## src/rtl/ulpi_reg_arb.sv

```systemverilog
// ulpi_reg_arb: round-robin arbiter and req/ack sequencer that lets two
// requesters share the single ULPI PHY register-access port.
module ulpi_reg_arb #(
  parameter int unsigned TIMEOUT = 1023
) (
  input  logic        CLK,
  input  logic        RST,
  input  logic [1:0]  REQ,
  input  logic [1:0]  WE,
  input  logic [11:0] ADDR,
  input  logic [15:0] WDATA,
  output logic [1:0]  DONE,
  output logic [1:0]  ERR,
  output logic [7:0]  RDATA,
  output logic        BUSY,
  output logic [5:0]  REG_ADDR,
  output logic [7:0]  REG_DATA_WRITE,
  input  logic [7:0]  REG_DATA_READ,
  output logic        REG_WRITE_REQ,
  input  logic        REG_WRITE_ACK,
  output logic        REG_READ_REQ,
  input  logic        REG_READ_ACK
);

  localparam int unsigned CNT_W = 16;
  localparam logic [CNT_W-1:0] TO_LAST = CNT_W'(TIMEOUT - 1);

  typedef enum logic [1:0] {
    IDLE   = 2'd0,
    ISSUE  = 2'd1,
    FINISH = 2'd2
  } state_t;

  state_t           state_q, state_d;
  logic             ptr_q, ptr_d;
  logic             win_q, win_d;
  logic             we_q, we_d;
  logic [CNT_W-1:0] cnt_q, cnt_d;
  logic [1:0]       done_q, done_d;
  logic [1:0]       err_q, err_d;
  logic [7:0]       rdata_q, rdata_d;
  logic             busy_q, busy_d;
  logic [5:0]       reg_addr_q, reg_addr_d;
  logic [7:0]       reg_wdata_q, reg_wdata_d;
  logic             wr_req_q, wr_req_d;
  logic             rd_req_q, rd_req_d;
  logic             grant_c;
  logic             ack_c;

  // State, pointer and registered outputs; synchronous reset
  always_ff @(posedge CLK) begin
    if (RST) begin
      state_q     <= IDLE;
      ptr_q       <= 1'b1;
      win_q       <= 1'b0;
      we_q        <= 1'b0;
      cnt_q       <= '0;
      done_q      <= '0;
      err_q       <= '0;
      rdata_q     <= '0;
      busy_q      <= 1'b0;
      reg_addr_q  <= '0;
      reg_wdata_q <= '0;
      wr_req_q    <= 1'b0;
      rd_req_q    <= 1'b0;
    end else begin
      state_q     <= state_d;
      ptr_q       <= ptr_d;
      win_q       <= win_d;
      we_q        <= we_d;
      cnt_q       <= cnt_d;
      done_q      <= done_d;
      err_q       <= err_d;
      rdata_q     <= rdata_d;
      busy_q      <= busy_d;
      reg_addr_q  <= reg_addr_d;
      reg_wdata_q <= reg_wdata_d;
      wr_req_q    <= wr_req_d;
      rd_req_q    <= rd_req_d;
    end
  end

  // Next-state, arbitration, timeout and next-output logic
  always_comb begin
    state_d     = state_q;
    ptr_d       = ptr_q;
    win_d       = win_q;
    we_d        = we_q;
    cnt_d       = cnt_q;
    done_d      = '0;
    err_d       = '0;
    rdata_d     = '0;
    reg_addr_d  = reg_addr_q;
    reg_wdata_d = reg_wdata_q;
    grant_c     = 1'b0;
    ack_c       = 1'b0;

    case (state_q)
      IDLE: begin
        if (REQ != 2'b00) begin
          // Both requesting: the one that did not win last time goes next
          grant_c     = (REQ == 2'b11) ? ~ptr_q : REQ[1];
          ptr_d       = grant_c;
          win_d       = grant_c;
          we_d        = WE[grant_c];
          reg_addr_d  = grant_c ? ADDR[11:6] : ADDR[5:0];
          reg_wdata_d = grant_c ? WDATA[15:8] : WDATA[7:0];
          cnt_d       = '0;
          state_d     = ISSUE;
        end
      end
      ISSUE: begin
        ack_c = we_q ? REG_WRITE_ACK : REG_READ_ACK;
        if (ack_c) begin
          // An ack on the timeout cycle still counts as success
          state_d        = FINISH;
          done_d[win_q]  = 1'b1;
          rdata_d        = we_q ? 8'h00 : REG_DATA_READ;
        end else if (cnt_q == TO_LAST) begin
          state_d        = FINISH;
          done_d[win_q]  = 1'b1;
          err_d[win_q]   = 1'b1;
        end else begin
          cnt_d = cnt_q + CNT_W'(1);
        end
      end
      FINISH: begin
        state_d = IDLE;
      end
      default: begin
        state_d = IDLE;
      end
    endcase

    wr_req_d = (state_d == ISSUE) && we_d;
    rd_req_d = (state_d == ISSUE) && !we_d;
    busy_d   = (state_d != IDLE);
  end

  assign DONE           = done_q;
  assign ERR            = err_q;
  assign RDATA          = rdata_q;
  assign BUSY           = busy_q;
  assign REG_ADDR       = reg_addr_q;
  assign REG_DATA_WRITE = reg_wdata_q;
  assign REG_WRITE_REQ  = wr_req_q;
  assign REG_READ_REQ   = rd_req_q;

endmodule

```

## config.mk

```make
export PLATFORM = asap7
export DESIGN_NAME = ulpi_reg_arb
export DESIGN_NICKNAME = d
export VERILOG_FILES = /design/src/rtl/ulpi_reg_arb.sv
export SDC_FILE = /design/constraint.sdc
export NUM_CORES = 1
export LEC_CHECK = 0
export BUFFER_PORTS_ARGS = -buffer_cell BUFx2_ASAP7_75t_R
export CAP_MARGIN = 25
export CORE_ASPECT_RATIO = 0.75
export CORE_UTILIZATION = 30
export CORNER = TC
export DETAILED_ROUTE_END_ITERATION = 16
export GPL_TIMING_DRIVEN = 0
export PLACE_DENSITY = 0.48
export SLEW_MARGIN = 20
export SYNTH_ARGS = -nofsm -noshare
export SYNTH_HDL_FRONTEND = slang
export SYNTH_SLANG_ARGS = --single-unit
```

## constraint.sdc

```tcl
# times in ps, capacitances in fF
create_clock -name CLK -period 390 [get_ports CLK]
set_clock_uncertainty 5 [all_clocks]
set_input_delay 19.5 -clock CLK [delete_from_list [all_inputs] [get_ports CLK]]
set_output_delay 19.5 -clock CLK [all_outputs]
set_load 0.5 [all_outputs]
```

---- Yosys cells after proc, flatten, opt, wreduce, memory -nomap -nowiden ----
Index checks and enable logic that the tools add are counted.
W data, S select, Z words.
storage, ports and cells
  register bits after elaboration ......... 50
  word-level logic and storage cells ...... 60
cells by class
  equal/unequal tests ..................... 7
  reduce and logical (&&, ||, !) cells .... 13
  order comparisons ....................... 3
  bitwise logic cells ..................... 3
  muxes and demuxes ....................... 20
  add/subtract/negate cells ............... 1
operators with widths
  operator                 count
  $mux W16                 3
  $pmux W16 S2             1
  $add A16 B1 Y16 const B  1
  $eq A16 B10 Y1 const B   1
  $mux W2                  5
  $mux W8                  1
  $mux W1                  7
  $mux W6                  1
  $ne A2 B2 Y1 const B     3
  $reduce_bool A2 Y1       3
  $eq A2 B1 Y1 const B     2
  $lt A1 B2 Y1 const B     2
  $pmux W2 S2              1
  $reduce_and A4 Y1        1
  $reduce_or A4 Y1         1
  $logic_and A1 B1 Y1      3
  $not A1 Y1               3
  $reduce_or A3 Y1         1
  $eq A2 B2 Y1 const B     1
  $logic_not A2 Y1         1
  $reduce_and A2 Y1        1
  $reduce_or A2 Y1         1
  $demux W1 S1             1
  $ge A1 B1 Y1 const B     1
  $logic_not A1 Y1         1

---- Logic depth before layout (Yosys ltp) ----
Gate-level depths: netlist (run 1).
  depth after elaboration ................. 8
  depth in mapped cells ................... 6
  mapped depth without buffers ............ 5

---- Worst setup path before layout (run 1) ----
Ideal clock, no wire load.
  path kind ............................... register -> register
  start point ............................. register cnt_q[6]
  end point ............................... register cnt_q[11]
  library setup time ...................... 20.2 ps
  cell stages (with the launch flop) ...... 7
  path buffers ............................ 1
  setup slack ............................. 91.5 ps
  arrival time ............................ 273.4 ps
  period minus slack after synthesis ...... 298.5 ps
  cells stage by stage .................... DFFHQNx1 OR4x2 OR5x1 OR2x2 BUFx6f NAND2x1 OA211x2
on the way
  cells in the longest elaborated chain, start to end .. 4
RTL lines
  what                    RTL line  source
  start, declared         38        logic [CNT_W-1:0] cnt_q, cnt_d;
  start signal, assigned  71        cnt_q <= cnt_d;
  $add A16 B1 Y16         124       cnt_d = cnt_q + CNT_W'(1);
  $mux W16                119       end else if (cnt_q == TO_LAST) begin
  $mux W16                114       if (ack_c) begin
  $pmux W16 S2            98        case (state_q)
Parallel ways exist; a longest one is shown, timed or not. The select of a mux whose other input is x is not followed.
A chain may end at the register's enable or synchronous reset.

---- Worst setup path after layout (run 1) ----
Same ends and word-level chain as after synthesis.

==> results.cfg, run 1 <==
[timing]
period_needed_ps = 314
setup-violations-final = 0
slew_headroom = 0.681
fin_hold_ws_ps = 0.754
period_share = 0.804
hold_viol_final = 0
slew_viol_final = 0
worst_slew_pin_slew_ps = 102
setup_ws_ps = 76.4
rsz0062_at_grt = false
tns_ps = 0
fmax_ghz = 3.19

[final_layout]
final_common_cell = BUFx2
final_cell_area_um2 = 45.5
num-nets-final = 430
post-route-util = 0.395
stdcell_count = 454
fillCellCount = 592
diodes = 0
drive_gt1_frac = 0.510
most-common-layout-cells = 108 x BUFx2, 50 x DFFHQNx1, 49 x INVx1
syn2layout_area_growth_pct = 27.8

[clock_network]
clkLatencyLatePin_ps = 58
root_buffer = BUFx4
cts_buffers = 5
cts.clk_slew.worst_paths_ps = 28
cts_htree_levels = 2
tritoncts = done
clock_sinks = 50
cts_setup_buffers = 0
clock_path_buffers = 2
cts_resized = 0

[placed_design]
hpwl_um = 592
placed_area_um2 = 42.7
dpl_worst_slack_ps = 75.6
dp_cells = 419
port_buffers = 71
gp_congestion = 0.545

[critical_path]
crit_path_max_fanout = 10
slowest_delay_ps = 69
cp_data_required_time_ps = 434
cp_cell_sequence = OR4x2, OR5x1, OR2x2, BUFx6f, NAND2x1, OA211x2
cp.arrival_ps = 357
startpoint = cnt_q[6]$_SDFFE_PP0P_
worstSetupPathType = reg2reg
worstReg2RegStart = cnt_q[6]$_SDFFE_PP0P_
slowest_stage = DFFHQNx1
crit_path_end_kind = flop
startpoint_type = flop

[pwr]
p_leak_nw = 38.6
p_per_area_mw_per_mm2 = 7160
ir_worst_vdd_mv = 1.85
finalPower_mw = 0.326

[worst_hold_path]
hold_path_class = in2reg
hp-start = REG_READ_ACK

[global_route]
grt_overflow = 0
grt_max_degree = 15
grt_pass1_vias = 2612
grtUsageTotal = 0.0578
grt_pass1_wl_um = 1250

[die]
rows = 34
die_y_um = 11.4
start_util = 0.309
core_um2 = 115
dieArea_um2 = 167
boundaryPins = 73
die_x_um = 14.6

[yosys]
synth_cell_type_count = 26
synth_comb_area_leader = simple AND/OR/NAND/NOR gates
synthAdderAreaFrac = 0
syn-cell-area_um2 = 35.6
syn_nets = 324
ys_seq_elements = 50
yosysSeqAreaShare = 0.410
synth_compound_area_frac = 0.210
yosysWarnings = 1
synth-simple-area-share = 0.295
synth_xor_area_frac = 0
synthCells = 280
avgSynthCellArea_um2 = 0.127

[route]
wl_per_cell_um = 1.76
drtIter0Drc = 43
vias = 2744
wirelength_um = 800
drc = 0
dr.pass1.iters = 2
antenna_left = 0
vias_per_cell = 6.04

[status]
status = complete, no violations

[job]
drv_cap = 0
[Yosys cell counts (all sizes together)]
master | instances | area [µm²]
AND5 | 1 | 0.117
OA211 | 18 | 2.10
AO21 | 7 | 0.612
NAND2 | 7 | 0.612
OR4 | 5 | 0.525
AND4 | 3 | 0.306
AO31 | 9 | 2.10
AND3 | 17 | 1.50
OR3 | 24 | 2.10
AND2 | 36 | 3.15
AOI21 | 9 | 1.05
NOR2 | 8 | 0.700
OA21 | 7 | 0.714
BUF | 11 | 0.889
OR5 | 4 | 0.467
OA31 | 2 | 0.437
NOR3 | 3 | 0.481
DFFHQN | 50 | 14.6
OR2 | 6 | 0.525
AO32 | 1 | 0.117
INV | 49 | 2.14
OAI21 | 3 | 0.350
[layout make-up]
cell class,instances,area [µm²],area share
multi-input cells,170,18.0,0.395
repair buffers,99,7.22,0.159
clock inverters,1,0.0729,0.00160
clock buffers,6,0.627,0.0138
well taps,68,1.98,0.0436
inverters,49,2.14,0.0471
plain buffers,11,0.889,0.0196
flip-flops and latches,50,14.6,0.321
[cells by family (layout without fill, tap and decap cells)]
family,Yosys count,after routing
compound gates,56,56
buf+inv,60,166
flops,50,50
simple gates,114,114
[registers in the layout (all words and copies together), names as in the netlist, 2 cells and up]
register	cells
cnt_q	16
RDATA	8
REG_DATA_WRITE	8
REG_ADDR	6
DONE	2
ERR	2
state_q	2
[final timing paths]
path                            end  slack (ps)  depth (start not counted)
min reg2reg       ERR[0]$_SDFF_PP0_          51                          1
max reg2reg  cnt_q[11]$_SDFFE_PP0P_          76                          6
min             RDATA[4]$_SDFF_PP0_         0.8                          3
max          cnt_q[11]$_SDFFE_PP0P_          76                          6
[critical path: cells and delay by family, from the launching register on]
family | cells | cell delay (ps)
AND/OR/NAND/NOR | 4 | 169
flip-flops | 1 | 69
AO/OA/AOI/OAI | 1 | 35
buffers and inverters | 1 | 22
[per-layer routing]
| layer | up-vias | wire, µm | GRT usage |
|---|---|---|---|
| M3 | 135 | 314 | 0.0885 |
| M6 | 0 | 0 | 0 |
| M4 | 42 | 67 | 0.0276 |
| M1 | 1152 | - | - |
| M7 | - | 0 | 0 |
| M5 | 0 | 42 | 0.0260 |
| M2 | 1415 | 375 | 0.147 |
[power by group]
part,switching [mW],leakage (nW),internal [mW]
Combinational,0.0383,26.7,0.0419
Clock,0.0474,0.810,0.0292
Sequential,0.00423,11.1,0.164
Total,0.0900,38.6,0.235
[what timing repair did]
item                                    CTS  global route
hold buffers                             19             9
endpoints found under the setup margin    0             0
hold endpoints to repair                 14             7
Power figures use the tool's default switching activity.
==> inputs of run 2 (changes only) <==
- clock period: 390 -> 295 ps (I/O delays scaled with it)
==> run 2 against run 1 <==
Compared with the run above:
- via count rose by 2.0%
- global-route usage up 0.30 points
- utilization is 1.9 points higher
- clock power up 120%
- non-clock buffer count grew 12
- total power increased by 55%
- die area unchanged
- critical path depth rose by 1
- sequential power is 32% higher
- sequential cell count unchanged
- final area is 4.7% higher
==> results.cfg, run 2 (synthesis gave the netlist of run 1 again) <==
[route]
antenna_left = 0
drc = 0
wl_per_cell_um = 1.72
m4WireLength_um = 59
wirelength_um = 804
vias_per_cell = 6.00
wl_m2_um = 376
vias = 2800
drtIter0Drc = 85
m3WireLength_um = 324
dr.pass1.iters = 2

[timing]
worst_slew_pin_slew_ps = 69.8
hold_viol_final = 0
period_share = 0.987
slew_headroom = 0.782
slew_viol_final = 0
period_needed_ps = 291
tns_ps = 0
setup-violations-final = 0
fmax_ghz = 3.43
rsz0062_at_grt = true

[global_route]
grt_pass1_wl_um = 1310
grtUsageTotal = 0.0609
grt_pass1_vias = 2761
grt_overflow = 0
grt_max_degree = 18

[clock_network]
clock_sinks = 50
clock_path_buffers = 2
cts_buffers = 5
tritoncts = done
root_buffer = BUFx4
cts_htree_levels = 2
cts.clk_slew.worst_paths_ps = 30
clkLatencyLatePin_ps = 60

[final_layout]
diodes = 0
most-common-layout-cells = 109 x BUFx2, 50 x DFFHQNx1, 49 x INVx1
fillCellCount = 587
num-nets-final = 442
top_register = cnt_q
largest_reg_flops = 16
final_common_cell = BUFx2
final_cell_area_um2 = 47.6
syn2layout_area_growth_pct = 33.9
drive_gt1_frac = 0.529

[placed_design]
gp_congestion = 0.546
placed_area_um2 = 42.7
hpwl_um = 599
port_buffers = 71

[critical_path]
crit_path_max_fanout = 10
crit_path_end_kind = flop
cp_data_required_time_ps = 338
cp.arrival_ps = 335
startpoint_type = flop
worstSetupPathType = reg2reg

[job]
drv_cap = 0

[die]
rows = 34
dieArea_um2 = 167
die_x_um = 14.6
start_util = 0.309
die_y_um = 11.4
boundaryPins = 73
core_um2 = 115

[worst_hold_path]
hold_path_class = in2reg

[pwr]
p_per_area_mw_per_mm2 = 10600
ir_worst_vdd_mv = 3.50
p_leak_nw = 42.7

[status]
status = complete, no violations
-- run 2: report_power, final --
group | switching, mW | internal [mW] | leakage (nW) | total [mW]
sequential | 0.00556 | 0.217 | 11.1 | 0.223
clock | 0.0718 | 0.101 | 2.17 | 0.172
combinational | 0.0513 | 0.0574 | 29.4 | 0.109
total | 0.129 | 0.375 | 42.7 | 0.504
-- run 2: cell type report --
cell class                 instances  area (µm²)  area share
buffer                            11       0.889      0.0187
clock buffer                       7        1.39      0.0291
clock inverter                     1       0.321     0.00673
inverter                          49        2.14      0.0450
multi-input combinational        170        18.0       0.378
sequential                        50        14.6       0.306
tap                               68        1.98      0.0416
timing repair buffer             111        8.31       0.174
-- run 2: worst paths after layout --
path | from | endpoint | slack, ps | cells after the start
worst min register to register | cnt_q[5]$_SDFFE_PP0P_ | cnt_q[5]$_SDFFE_PP0P_ | 50 | 1
worst min-delay path | REQ[0] | ptr_q$_SDFFE_PP1P_ | 2 | 4
worst max register to register | cnt_q[3]$_SDFFE_PP0P_ | cnt_q[11]$_SDFFE_PP0P_ | 4 | 7
worst max-delay path | cnt_q[3]$_SDFFE_PP0P_ | cnt_q[11]$_SDFFE_PP0P_ | 4 | 7
-- run 2: layer usage --
layer,GRT usage,up-vias,share of wire
M1,-,1177,-
M2,0.152,1470,0.47
M6,0,0,0
M7,0,-,0
M4,0.0236,48,0.073
M3,0.101,105,0.40
M5,0.0255,0,0.053
-- run 2: critical path: stages, from the launching register on --
cell and delay, ps:
DFFHQNx1 59, BUFx3 26, OR3x1 29, OR5x1 53, OR2x2 28, BUFx6f 23, NAND2x1 21, OA211x2 33
-- run 2: what timing repair did --
action	in CTS	in global routing
setup buffers	7	4
pin swaps	3	1
endpoints found under the setup margin	5	5
resized for setup	0	1
endpoints found under the hold margin	14	0
hold buffers	29	0
-- run 2: metrics by stage --
step	setup WS [ps]	util	total power, mW	hold WS (ps)	std cells
after floorplan	3.32	-	0.302	11.6	280
after global placement	-15.6	0.372	0.333	28.6	419
after detailed placement	-15.9	0.372	0.332	28.9	419
after CTS	1.02	0.410	0.509	0.147	463
after global routing	-2.26	0.414	0.521	0.0359	467
final	3.79	0.414	0.504	1.59	467
==> inputs of run 3 (changes only) <==
- CTS_BUF_LIST: default -> BUFx4_ASAP7_75t_R
==> run 3 against run 2 <==
Compared with the run above:
- final area fell by 1.5%
- critical path depth did not move
- register-to-register slack barely moved
- wire length rose by 0.25%
- largest cell class unchanged
- fmax barely moved
- sequential cell count did not move
- sequential power barely moved
- combinational power barely moved
==> results.cfg, run 3 (synthesis gave the netlist of run 1 again) <==
[route]
vias_per_cell = 6.03
vias = 2814
drtIter0Drc = 66
antenna_left = 0
drc = 0
dr.pass1.iters = 2
wirelength_um = 806
wl_per_cell_um = 1.73

[timing]
slew_viol_final = 0
slew_headroom = 0.782
setup-violations-final = 0
worst_slew_pin_slew_ps = 69.7
setup_ws_ps = 3.85
fin_hold_ws_ps = 1.63
hold_viol_final = 0
period_needed_ps = 291
fmax_ghz = 3.43
rsz0062_at_grt = true
period_share = 0.987
tns_ps = 0

[critical_path]
startpoint_type = flop
slowest_delay_ps = 59
cp_num_buf_inv = 2
r2r-end = cnt_q[11]$_SDFFE_PP0P_
cp_cell_sequence = BUFx3, OR3x1, OR5x1, OR2x2, BUFx6f, NAND2x1, OA211x2
reg2reg_setup_slack_ps = 4
cp_top_family = simple AND/OR/NAND/NOR gates
cp.arrival_ps = 335
worstReg2RegStart = cnt_q[3]$_SDFFE_PP0P_
crit_path_max_fanout = 10
worstSetupPathType = reg2reg
crit_path_end_kind = flop
slowest_stage = DFFHQNx1
cp_data_required_time_ps = 339
r2r_cells = 7

[pwr]
ir_worst_vdd_mv = 2.88
p_leak_nw = 41.5
finalPower_mw = 0.440
p_per_area_mw_per_mm2 = 9380

[placed_design]
dpl_worst_slack_ps = -15.9
hpwl_um = 599
gp_congestion = 0.546
port_buffers = 71
placed_area_um2 = 42.7
dp_cells = 419

[final_layout]
largest_reg_flops = 16
post-route-util = 0.408
final_common_cell = BUFx2
most-common-layout-cells = 109 x BUFx2, 50 x DFFHQNx1, 49 x INVx1
fillCellCount = 587
syn2layout_area_growth_pct = 31.9
final_cell_area_um2 = 46.9
num-nets-final = 442
diodes = 0
top_register = cnt_q
stdcell_count = 467
drive_gt1_frac = 0.529

[die]
boundaryPins = 73
start_util = 0.309
core_um2 = 115
die_y_um = 11.4
rows = 34
die_x_um = 14.6
dieArea_um2 = 167

[global_route]
grt_max_degree = 18
grtUsageTotal = 0.0608
grt_overflow = 0
grt_pass1_wl_um = 1310
grt_pass1_vias = 2764

[worst_hold_path]
holdPathEnd = ptr_q$_SDFFE_PP1P_
hold_path_class = in2reg
hp-start = REQ[0]
worstHoldPathCells = 4

[status]
status = complete, no violations

[job]
drv_cap = 0

[clock_network]
clock_path_buffers = 2
cts.clk_slew.worst_paths_ps = 31
root_buffer = BUFx4
clock_sinks = 50
tritoncts = done
cts_buffers = 5
clkLatencyLatePin_ps = 60
cts_htree_levels = 2
run 3: power breakdown:
group | switching (mW) | internal [mW] | leakage (nW)
registers | 0.00558 | 0.217 | 11.1
logic | 0.0513 | 0.0574 | 29.4
clock network | 0.0720 | 0.0369 | 0.944
run 3: worst max-delay path by stage:
stage                                   to  slack (ps)                   from  depth (start not counted)
global route        cnt_q[11]$_SDFFE_PP0P_          -2  cnt_q[3]$_SDFFE_PP0P_                          7
floorplan            cnt_q[8]$_SDFFE_PP0P_           3  cnt_q[2]$_SDFFE_PP0P_                          5
finish              cnt_q[11]$_SDFFE_PP0P_           4  cnt_q[3]$_SDFFE_PP0P_                          7
detailed placement   cnt_q[9]$_SDFFE_PP0P_         -16        we_q$_SDFF_PP0_                          6
CTS                 cnt_q[11]$_SDFFE_PP0P_           1  cnt_q[8]$_SDFFE_PP0P_                          6
global placement     cnt_q[9]$_SDFFE_PP0P_         -16        we_q$_SDFF_PP0_                          6
run 3: worst reg2reg max path: cells and delay by family, from the launching register on:
family / cells / stage delay (ps)
AOI/OAI and AO/OA: 1 / 33
buffers and inverters: 2 / 49
DFF: 1 / 59
and+or+nand+nor: 4 / 134
run 3: what timing repair did:
action / in CTS / in global routing
hold buffers: 29 / 0
gates resized for setup: 0 / 1
setup buffers: 7 / 4
pin swaps: 3 / 1
cloned: 0 / 0
endpoints found under the hold margin: 14 / 0
setup endpoints to repair: 5 / 5
run 3: layer usage:
layer | global-route usage | routed length, µm | part of all wire | vias to the layer above
M1 | - | - | - | 1177
M2 | 0.152 | 377 | 0.47 | 1478
M3 | 0.101 | 325 | 0.40 | 111
M4 | 0.0236 | 60 | 0.074 | 48
M5 | 0.0255 | 43 | 0.053 | 0
M6 | 0 | 0 | 0 | 0
M7 | 0 | 0 | 0 | -
run 3: cell type report:
| cell class | instances | area (µm²) | area share |
|---|---|---|---|
| clock buffers | 5 | 0.510 | 0.0109 |
| repair buffers | 111 | 8.31 | 0.177 |
| flip-flops and latches | 50 | 14.6 | 0.311 |
| multi-input cells | 170 | 18.0 | 0.384 |
| clock inverters | 3 | 0.496 | 0.0106 |
| inverters | 49 | 2.14 | 0.0457 |
| well taps | 68 | 1.98 | 0.0422 |
| plain buffers | 11 | 0.889 | 0.0189 |
